--- src/rtl/nnet_out_framer_pkg.sv ---
// Shared definitions for the Keras output framer: bus widths, register
// addresses agreed between the vector wrapper and the noc block, and the
// FIFO entry layout.
package nnet_out_framer_pkg;

    localparam int NNET_HLS_W = 18;
    localparam int NNET_AXI_W = 32;

    localparam logic [7:0] SR_USER_SPP    = 8'd131;
    localparam logic [7:0] RB_SIZE_INPUT  = 8'd129;
    localparam logic [7:0] RB_SIZE_OUTPUT = 8'd130;

    // One FIFO entry: end-of-vector flag on top of the widened sample.
    typedef struct packed {
        logic                  last;
        logic [NNET_AXI_W-1:0] data;
    } nnet_beat_t;

    // Frame length actually used: a programmed length of zero means one
    // sample per vector, so every beat closes a frame.
    function automatic logic [31:0] nnet_eff_len(input logic [31:0] len);
        if (len == 32'd0) begin
            return 32'd1;
        end else begin
            return len;
        end
    endfunction

endpackage

--- src/rtl/nnet_framer_fifo.sv ---
// Synchronous first-word-fall-through FIFO. The head entry is presented
// combinationally from the storage array; an empty FIFO presents zeros.
// A write is refused while full, even if a read happens in the same cycle.
module nnet_framer_fifo #(
    parameter int WIDTH = 33,
    parameter int AW    = 5
) (
    input  logic             clk,
    input  logic             reset,
    input  logic             clear,
    input  logic [WIDTH-1:0] wr_data,
    input  logic             wr_en,
    output logic             full,
    input  logic             rd_en,
    output logic [WIDTH-1:0] rd_data,
    output logic             empty,
    output logic [AW:0]      level
);

    localparam logic [AW:0] DEPTH_C = {1'b1, {AW{1'b0}}};

    logic [WIDTH-1:0] mem_r [0:(2**AW)-1];
    logic [AW-1:0]    wr_ptr_r;
    logic [AW-1:0]    rd_ptr_r;
    logic [AW:0]      level_r;
    logic             full_s;
    logic             empty_s;
    logic             wr_ok_s;
    logic             rd_ok_s;

    assign full_s  = (level_r == DEPTH_C);
    assign empty_s = (level_r == {(AW+1){1'b0}});
    assign wr_ok_s = wr_en & ~full_s;
    assign rd_ok_s = rd_en & ~empty_s;

    assign full  = full_s;
    assign empty = empty_s;
    assign level = level_r;

    // Pointer and occupancy tracking; pointers wrap naturally at the depth.
    always_ff @(posedge clk) begin
        if (reset || clear) begin
            wr_ptr_r <= {AW{1'b0}};
            rd_ptr_r <= {AW{1'b0}};
            level_r  <= {(AW+1){1'b0}};
        end else begin
            if (wr_ok_s) begin
                wr_ptr_r <= wr_ptr_r + AW'(1);
            end
            if (rd_ok_s) begin
                rd_ptr_r <= rd_ptr_r + AW'(1);
            end
            case ({wr_ok_s, rd_ok_s})
                2'b10:   level_r <= level_r + (AW+1)'(1);
                2'b01:   level_r <= level_r - (AW+1)'(1);
                default: level_r <= level_r;
            endcase
        end
    end

    // Storage write; no reset so the array maps onto RAM.
    always_ff @(posedge clk) begin
        if (wr_ok_s) begin
            mem_r[wr_ptr_r] <= wr_data;
        end
    end

    // Head-of-queue presentation, forced to zero when nothing is stored.
    always_comb begin
        rd_data = {WIDTH{1'b0}};
        if (!empty_s) begin
            rd_data = mem_r[rd_ptr_r];
        end else begin
            rd_data = {WIDTH{1'b0}};
        end
    end

endmodule

--- src/rtl/nnet_out_framer.sv ---
// Output framer for the HLS neural-net core: widens each result to 32 bits,
// regenerates tlast every nnet_size_out samples and buffers the stream so
// the vector wrapper can apply backpressure. The vector length is latched
// on the first beat of each vector (cnt==0); cnt>0 means mid-vector.
module nnet_out_framer
    import nnet_out_framer_pkg::*;
#(
    parameter int HLS_W    = 18,
    parameter int SIGN_EXT = 1,
    parameter int FIFO_AW  = 5,
    parameter int LEN_W    = 16
) (
    input  logic                  clk,
    input  logic                  reset,
    input  logic                  clear,
    input  logic [LEN_W-1:0]      nnet_size_out,
    input  logic [HLS_W-1:0]      i_tdata,
    input  logic                  i_tvalid,
    output logic                  i_tready,
    output logic [NNET_AXI_W-1:0] o_tdata,
    output logic                  o_tlast,
    output logic                  o_tvalid,
    input  logic                  o_tready,
    output logic [31:0]           frame_count,
    output logic [FIFO_AW:0]      fifo_level
);

    logic [LEN_W-1:0]      cnt_r;
    logic [LEN_W-1:0]      len_r;
    logic [31:0]           frame_count_r;
    logic [LEN_W-1:0]      eff_len_s;
    logic                  beat_last_s;
    logic                  sign_bit_s;
    logic [NNET_AXI_W-1:0] wide_s;
    logic                  accept_s;
    logic                  fifo_full_s;
    logic                  fifo_empty_s;
    logic                  out_fire_s;
    nnet_beat_t            fifo_din_s;
    nnet_beat_t            fifo_dout_s;

    assign i_tready   = ~fifo_full_s & ~reset & ~clear;
    assign accept_s   = i_tvalid & i_tready;
    assign o_tvalid   = ~fifo_empty_s;
    assign out_fire_s = o_tvalid & o_tready;
    assign o_tdata    = fifo_dout_s.data;
    assign o_tlast    = fifo_dout_s.last;
    assign frame_count = frame_count_r;

    // Frame length for the current beat: the live input on a first beat,
    // the latched copy for the rest of the vector.
    always_comb begin
        eff_len_s = {LEN_W{1'b0}};
        if (cnt_r == {LEN_W{1'b0}}) begin
            eff_len_s = LEN_W'(nnet_eff_len(32'(nnet_size_out)));
        end else begin
            eff_len_s = LEN_W'(nnet_eff_len(32'(len_r)));
        end
    end

    assign beat_last_s = (cnt_r == (eff_len_s - LEN_W'(1)));

    // Widening of the HLS result into the 32-bit wrapper word.
    always_comb begin
        sign_bit_s = 1'b0;
        if (SIGN_EXT != 0) begin
            sign_bit_s = i_tdata[HLS_W-1];
        end else begin
            sign_bit_s = 1'b0;
        end
        wide_s = {{(NNET_AXI_W-HLS_W){sign_bit_s}}, i_tdata};
    end

    assign fifo_din_s = '{last: beat_last_s, data: wide_s};

    // Sample counter and length latch; a flush drops any partial vector.
    always_ff @(posedge clk) begin
        if (reset || clear) begin
            cnt_r <= {LEN_W{1'b0}};
            len_r <= {LEN_W{1'b0}};
        end else if (accept_s) begin
            if (cnt_r == {LEN_W{1'b0}}) begin
                len_r <= nnet_size_out;
            end
            if (beat_last_s) begin
                cnt_r <= {LEN_W{1'b0}};
            end else begin
                cnt_r <= cnt_r + LEN_W'(1);
            end
        end
    end

    // Completed-vector counter; only a full reset zeroes it.
    always_ff @(posedge clk) begin
        if (reset) begin
            frame_count_r <= 32'd0;
        end else if (clear) begin
            frame_count_r <= frame_count_r;
        end else if (out_fire_s && o_tlast) begin
            frame_count_r <= frame_count_r + 32'd1;
        end
    end

    nnet_framer_fifo #(
        .WIDTH (NNET_AXI_W + 1),
        .AW    (FIFO_AW)
    ) u_fifo (
        .clk     (clk),
        .reset   (reset),
        .clear   (clear),
        .wr_data (fifo_din_s),
        .wr_en   (accept_s),
        .full    (fifo_full_s),
        .rd_en   (o_tready),
        .rd_data (fifo_dout_s),
        .empty   (fifo_empty_s),
        .level   (fifo_level)
    );

endmodule
--- config.mk ---
export PLATFORM = asap7
export DESIGN_NAME = nnet_out_framer
export DESIGN_NICKNAME = d
export VERILOG_FILES = /design/src/rtl/nnet_out_framer_pkg.sv /design/src/rtl/nnet_framer_fifo.sv /design/src/rtl/nnet_out_framer.sv
export SDC_FILE = /design/constraint.sdc
export NUM_CORES = 1
export LEC_CHECK = 0
export ABC_AREA = 1
export BUFFER_PORTS_ARGS = -buffer_cell BUFx2_ASAP7_75t_R
export CAP_MARGIN = 5
export CORE_UTILIZATION = 60
export CORNER = BC
export DETAILED_ROUTE_END_ITERATION = 6
export GPL_TIMING_DRIVEN = 0
export MAX_ROUTING_LAYER = M5
export PLACE_DENSITY = 0.88
export SYNTH_ARGS = -nofsm -noshare
export SYNTH_HDL_FRONTEND = slang
export SYNTH_SLANG_ARGS = --single-unit
--- constraint.sdc ---
# times in ps, capacitances in fF
create_clock -name clk -period 630 [get_ports clk]
set_input_delay 126 -clock clk [delete_from_list [all_inputs] [get_ports clk]]
set_output_delay 126 -clock clk [all_outputs]
set_load 3 [all_outputs]
# Word level (Yosys, flattened, before mapping)
# Memories as Yosys holds them, arrays and structs flattened. A register that Yosys moved wholly into a read port is not among the register bits.
# Cells that the tools add are included.
# op_classes
n_addsub	7
bitwise	9
muxes	10
n_eq_ne	4
n_reduce_logical	9
# op_table
op	count
16-bit two-way mux	4
16-bit zero test	3
33-bit two-way mux	1
32-bit by 1-bit adder with 32-bit output (second input constant)	1
16-bit by 1-bit adder with 16-bit output (second input constant)	1
16-bit == test	1
16-bit by 1-bit subtractor with 16-bit output (second input constant)	1
6-bit one-hot mux with 2 select lines	1
5-bit by 1-bit adder with 5-bit output (second input constant)	2
5-bit two-way mux	2
6-bit by 1-bit adder with 6-bit output (second input constant)	1
6-bit == test (second input constant)	1
6-bit zero test	1
6-bit by 1-bit subtractor with 6-bit output (second input constant)	1
1-bit AND	5
1-bit NOT	4
2-bit AND reduction	2
2-bit by 1-bit == test with 1-bit output (second input constant)	1
2-bit == test (second input constant)	1
1-bit two-way mux	2
2-bit nonzero test	1
1-bit logical AND	1
1-bit logical OR	1
# word_totals
register_bits	80
mem_bits_rw	1056
in_bits	39
output_inout_bits	73
mem_count	1
# mem_list
name	words	word_bits	read_ports	rd_ports_with_merged_regs	wr	line_no	rtl
u_fifo.mem_r	32	33	1	1	1	nnet_framer_fifo.sv:22	logic [WIDTH-1:0] mem_r [0:(2**AW)-1];

# Logic depth before layout (Yosys ltp)
# Gate-level depths: netlist of the first run.
# logic_depth
ltp_word	8
ltp_mapped	19
ltp_nobuf	17

# Modules after synthesis
# Synthesis of the first run repeated with hierarchy kept, for this count alone.
# unflattened
cells_unflattened	6127
area_unflattened_um2	791.446
# by_module_without_submodules
module	area_each_um2	n_inst	cells_per_inst
nnet_framer_fifo	714.770	1	5461
nnet_out_framer	76.676	1	666

# Worst setup path before layout of the first run
# Ideal clock, no wire load.
# synth_timing
path_type	input-to-reg
from	input port clear
to	register u_fifo.level_r[5], in the netlist u_fifo.level[5]
setup_slack_ps	166.1
stages	17
setup_ps	15.1
path_buffers	2
arrival_time_ps	448.9
cell_sequence	BUFx2 NOR2x1 INVx1 NOR2x1 NAND2x1 BUFx2 AND2x2 INVx1 FAx1 INVx1 FAx1 INVx1 FAx1 NAND2x1 OA21x2 AOI21x1 OA21x2
# synth_between
elab_chain_len	6
word_cells_on_any_way	9
# synth_rtl
item	line_no	rtl
start, declared	nnet_out_framer.sv:15	input logic clear,
1-bit NOT (no source line) (*)	--	
1-bit AND (*)	nnet_out_framer.sv:42	assign i_tready = ~fifo_full_s & ~reset & ~clear;
via i_tready	nnet_out_framer.sv:19	output logic i_tready,
1-bit AND (*)	nnet_out_framer.sv:43	assign accept_s = i_tvalid & i_tready;
1-bit AND (*)	nnet_framer_fifo.sv:33	assign wr_ok_s = wr_en & ~full_s;
2-bit by 1-bit == test with 1-bit output or 2-bit == test (tied branches)	nnet_framer_fifo.sv:53	case ({wr_ok_s, rd_ok_s})
6-bit one-hot mux with 2 select lines or 2-bit nonzero test (tied branches)	--	
end signal, assigned	nnet_framer_fifo.sv:54	2'b10: level_r <= level_r + (AW+1)'(1);
end signal, assigned	nnet_framer_fifo.sv:55	2'b01: level_r <= level_r - (AW+1)'(1);
end signal, assigned	nnet_framer_fifo.sv:56	default: level_r <= level_r;
end, declared	nnet_framer_fifo.sv:25	logic [AW:0] level_r;
# The timed path passes the listed nets; every way through them passes the cells marked *.
# A chain may end at the register's enable or synchronous reset.

==> results of run 1 <==
-- cell usage after synthesis, drive strengths merged (17+ instances only) --
cell | number | area, um^2
AND2 | 17 | 1.487
AND3 | 66 | 5.774
AO21 | 539 | 47.15
AOI21 | 89 | 10.38
BUF | 339 | 25.40
DFFHQN | 693 | 202.1
INV | 249 | 10.98
NAND2 | 670 | 59.60
NAND3 | 18 | 3.018
NOR2 | 314 | 27.94
OA21 | 833 | 85.02
OAI21 | 142 | 16.56
XOR2 | 48 | 7.713
-- final timing paths --
check | to | startpoint | depth (start not counted) | slack, ps
min | u_fifo.mem_r[19][32]$_DFFE_PP_ | u_fifo.mem_r[19][32]$_DFFE_PP_ | 2 | 43
max | o_tdata[19] | flip-flop | 13 | 80
max reg2reg | u_fifo.level[5]$_SDFFE_PP0P_ | u_fifo.level[3]$_SDFFE_PP0P_ | 18 | 231
min reg2reg | u_fifo.mem_r[19][32]$_DFFE_PP_ | u_fifo.mem_r[19][32]$_DFFE_PP_ | 2 | 43
-- metrics by stage --
step                      total power, mW  hold WS [ps]
after floorplan                     2.102         41.59
final                               3.414         43.20
after CTS                           3.392         43.37
after global placement              2.201         42.63
after global routing                3.451         44.44
after detailed placement            2.204         43.01
-- worst max-delay path, stage by stage, from the launching register on --
cell,delay [ps]
DFFHQNx1,36
BUFx2,25
INVx1,23
BUFx2,33
BUFx2,31
BUFx2,36
OA21x2,24
OA21x2,16
OAI21x1,7
AND3x1,18
OA21x2,18
OA21x2,28
BUFx2,21
BUFx2,16
-- cell type report --
| cell class | instances | share of cell area, % |
|---|---|---|
| Inverter | 249 | 2.026 |
| Sequential cell | 693 | 37.29 |
| Clock inverter | 13 | 0.3498 |
| Multi-Input combinational cell | 2794 | 50.24 |
| Timing Repair Buffer | 101 | 1.359 |
| Tap cell | 268 | 1.442 |
| Clock buffer | 52 | 2.597 |
| Buffer | 339 | 4.687 |
-- per-layer routing --
metal | track usage (%) | up-vias | share of wire (%)
M7 | - | - | 0
M4 | 7.674 | 490 | 19
M6 | - | 0 | 0
M1 | - | 13720 | -
M3 | 34.80 | 3727 | 46
M2 | 39.26 | 20660 | 31
M5 | 3.544 | 0 | 3.5
-- state kept, by name, indices dropped and copies added (netlist names), named ones only --
register	cells
cnt_r	16
frame_count	32
len_r	16
u_fifo.level	6
u_fifo.mem_r	608
u_fifo.rd_ptr_r	5
u_fifo.wr_ptr_r	5
-- cells by family after synthesis --
group	Yosys count	share of synthesized area (%)
flip-flops	693	39.57
XOR/XNOR	49	1.542
buffers and inverters	588	7.123
AND/OR/NAND/NOR	1121	20.04
AO/OA/AOI/OAI	1620	31.57
adder cells (fa/ha/maj)	4	0.1599
-- power groups by stage --
stage	sequential [mW]	combinational, mW	clock [mW]
detailed placement	1.77	0.439	0
global route	1.70	0.457	1.29
floorplan	1.76	0.338	0
finish	1.71	0.448	1.26
CTS	1.71	0.440	1.24
global placement	1.77	0.436	0
==> results.cfg, run 1 <==
[placement]
gp_congestion = 0.8036
hpwlAfterDp_um = 10670
io_buffers = 101
dp_slack_ps = 131.0
dp_cells = 4444
dpl_cell_area_um2 = 525.9

[final_layout]
drive_gt1_share_pct = 34.10
area_growth_pct = 6.098
n_antenna_cell = 0
regArea_um2 = 202.1
finalNetCount = 4258
layout_commonest_cell = OA21x2
final_cell_count_no_fill = 4509
final_util_pct = 64.44
finish.instance_area_um2 = 541.9
fillers = 4236
layout_common_cells = OA21x2, DFFHQNx1, NAND2x1
multi_input_area_um2 = 272.3

[clocking]
cts.sink_count = 693
clk_pin_slew_ps = 15
ctsHtreeMaxLevel = 2
numCtsBuffers = 37
postCtsHoldBufs = 0
cts-resized-gates = 0
post-cts-setup-buffers = 0
cts_buffer_depth = 3
cts_tree = built
clk_latency_ps = 74
root_buffer = BUFx8

[worst_hold_path]
hp-class = flip-flop to flip-flop

[floorplanning]
initial_utilization_pct = 60.74
num_rows = 107
dieArea_um2 = 971.8
coreArea_um2 = 840.9
fp.dieW_um = 31.17
die_h_um = 31.17
ios = 112

[power_and_ir_drop]
p_sw_share_pct = 26.11
seq_power_share_pct = 49.9
power.internal_mw = 2.522
peakVddDrop_mv = 3.098
powerDensity_nw_per_um2 = 6300
switchingPower_mw = 0.8915
p_clk_share_pct = 36.9
combPwrFrac_pct = 13.1
leakagePower_nw = 393.6

[drt]
viasPerCell = 8.560
routedWlPerCell_um = 3.218
wl_m4_um = 2741
drc = 0
dr.pass1.iters = 4
vias = 38600
wl_m2_um = 4528
wl_m3_um = 6725
drtIter0Drc = 774
ant_nets = 0
routed_wirelength_um = 14510

[yosys]
syn_inst = 4075
seq_area_frac_synth_pct = 39.57
synthDistinctLibCells = 36
avgSynthCellArea_um2 = 0.1253
netlist_area_um2 = 510.7
synth_warnings = 1
ys.flop_type = DFFHQNx1
synth-seq-cells = 693
syn-num-nets = 4118
synthArstFlopShare_pct = 0

[sta]
setup_viol = 0
min_period_over_period_pct = 87.23
fin_crit_ps = 549.6
slew_headroom_pct = 66.40
tns_ps = 0
worstMarginPinSlew_ps = 107.5
fin_skew_ps = 7.506
fin_ws_ps = 80.45
fmax_mhz = 1820
slew_violations = 0
rsz0062_at_grt = false
hold_violations = 0

[critical_path]
critPathKind = flip-flop to primary output
path_max_fanout = 15
crit_path_end_kind = primary output
worstPathArrival_ps = 424
required_ps = 504
cp-start-kind = flip-flop

[grt]
grt_max_degree = 28
grt_pass1_vias = 32900
grt-ovfl-total = 0
grt_usage_pct = 22.71
grt_pass1_wl_um = 20450

[run]
max_cap_viol_count = 0

[status]
run_status = finished clean
(Power assumes the default switching activity.)
==> inputs of run 2 (changes only) <==
--- a/config.mk
+++ b/config.mk
@@ -12,7 +12,6 @@
 export CORNER = BC
 export DETAILED_ROUTE_END_ITERATION = 6
 export GPL_TIMING_DRIVEN = 0
-export MAX_ROUTING_LAYER = M5
 export PLACE_DENSITY = 0.88
 export SYNTH_ARGS = -nofsm -noshare
 export SYNTH_HDL_FRONTEND = slang
==> run 2 against run 1 <==
Effect of this change:
- fmax fell by 1.1%
- die area is the same
- worst setup slack got worse by 6.0 ps
- via count up 0.30%
- global-route usage decreased by 5.3 points
- critical endpoint unchanged
==> results.cfg, run 2 (synthesis results as in run 1) <==
[floorplanning]
initial_utilization_pct = 60.74
coreArea_um2 = 840.9
dieArea_um2 = 971.8
ios = 112
num_rows = 107
fp.dieW_um = 31.17
die_h_um = 31.17

[clocking]
cts_buffer_depth = 3
cts.sink_count = 693
post-cts-setup-buffers = 0
numCtsBuffers = 37
root_buffer = BUFx8
cts-resized-gates = 0
clk_pin_slew_ps = 15
clk_latency_ps = 76
postCtsHoldBufs = 0
cts_tree = built
ctsHtreeMaxLevel = 2

[final_layout]
largest_reg_flops = 608
layout_commonest_cell = OA21x2
finish.instance_area_um2 = 541.9
area_growth_pct = 6.098
regMostFlops = u_fifo.mem_r
final_cell_count_no_fill = 4509
finalNetCount = 4258
layout_common_cells = OA21x2, DFFHQNx1, NAND2x1
drive_gt1_share_pct = 34.10
n_antenna_cell = 0
final_util_pct = 64.44

[grt]
grt_pass1_vias = 33030
grt-ovfl-total = 0
grt_usage_pct = 17.43
grt_max_degree = 28
grt_pass1_wl_um = 20430

[critical_path]
cp-start-kind = flip-flop
slowest_stage = BUFx2
crit_chain = BUFx2 -> INVx1 -> BUFx2 -> BUFx2 -> BUFx2 -> OA21x2 -> OA21x2 -> OAI21x1 -> AND3x1 -> OA21x2 -> OA21x2 -> BUFx2 -> BUFx2
max_stage_delay_ps = 36
crit_path_frequent_cell = BUFx2
critPathKind = flip-flop to primary output
worstPathArrival_ps = 430
required_ps = 504
path_max_fanout = 15
r2r_cells = 18
crit_path_end_kind = primary output

[placement]
dp_cells = 4444
io_buffers = 101
hpwlAfterDp_um = 10670
dp_slack_ps = 131.1
gp_congestion = 0.7024
dpl_cell_area_um2 = 525.9

[power_and_ir_drop]
leakagePower_nw = 393.6
seq_power_share_pct = 50.0
power.internal_mw = 2.522
peakVddDrop_mv = 3.064
switchingPower_mw = 0.8904
combPwrFrac_pct = 13.1
p_clk_share_pct = 36.9
powerDensity_nw_per_um2 = 6298
fin_total_pwr_mw = 3.413
p_sw_share_pct = 26.09

[sta]
rsz0062_at_grt = false
tns_ps = 0
slew_headroom_pct = 66.31
hold_violations = 0
min_period_over_period_pct = 88.19
fin_ws_ps = 74.42
hold-worst-slack_ps = 43.14
fin_crit_ps = 555.6
worstMarginPinSlew_ps = 107.8
slew_violations = 0
setup_viol = 0
fin_skew_ps = 8.325
fmax_mhz = 1800

[status]
run_status = finished clean

[worst_hold_path]
whs_path_depth = 2
hp-class = flip-flop to flip-flop

[drt]
vias = 38710
ant_nets = 0
viasPerCell = 8.585
dr.pass1.iters = 4
routed_wirelength_um = 14490
drc = 0
drtIter0Drc = 906
routedWlPerCell_um = 3.214

[run]
max_cap_viol_count = 0
[run 2: final cells by class]
class	count	area, um^2
Tap cell	268	7.815
Buffer	339	25.40
Clock buffer	52	14.07
Multi-Input combinational cell	2794	272.3
Sequential cell	693	202.1
Inverter	249	10.98
Clock inverter	13	1.895
Fill cell	4236	299.0
Timing Repair Buffer	101	7.363
[run 2: layer usage]
metal	vias up	GRT usage, %	wire length (um)
M1	13720	-	-
M2	20550	39.14	4441
M3	3876	34.66	6689
M4	519	7.817	2769
M5	47	3.722	532
M6	2	0	58
M7	-	0	0
[run 2: critical path: cells and delay by family (launching register included)]
kind / cells / cell delay (ps)
AOI/OAI and AO/OA: 5 / 94
buffers and inverters: 7 / 187
DFF: 1 / 36
and+or+nand+nor: 1 / 19
[run 2: path summary, 6_finish.rpt]
kind	startpoint	to	slack [ps]
setup / recovery	flip-flop	o_tdata[19]	74
hold / removal	u_fifo.mem_r[19][32]$_DFFE_PP_	u_fifo.mem_r[19][32]$_DFFE_PP_	43
setup reg to reg	u_fifo.level[3]$_SDFFE_PP0P_	u_fifo.level[5]$_SDFFE_PP0P_	231
hold reg to reg	u_fifo.mem_r[19][32]$_DFFE_PP_	u_fifo.mem_r[19][32]$_DFFE_PP_	43
[run 2: power groups by stage]
stage / Clock, mW / Combinational (mW) / Sequential [mW]
global placement: 0 / 0.436 / 1.77
finish: 1.26 / 0.448 / 1.70
CTS: 1.24 / 0.440 / 1.71
global route: 1.29 / 0.457 / 1.70
floorplan: 0 / 0.338 / 1.76
detailed placement: 0 / 0.439 / 1.77
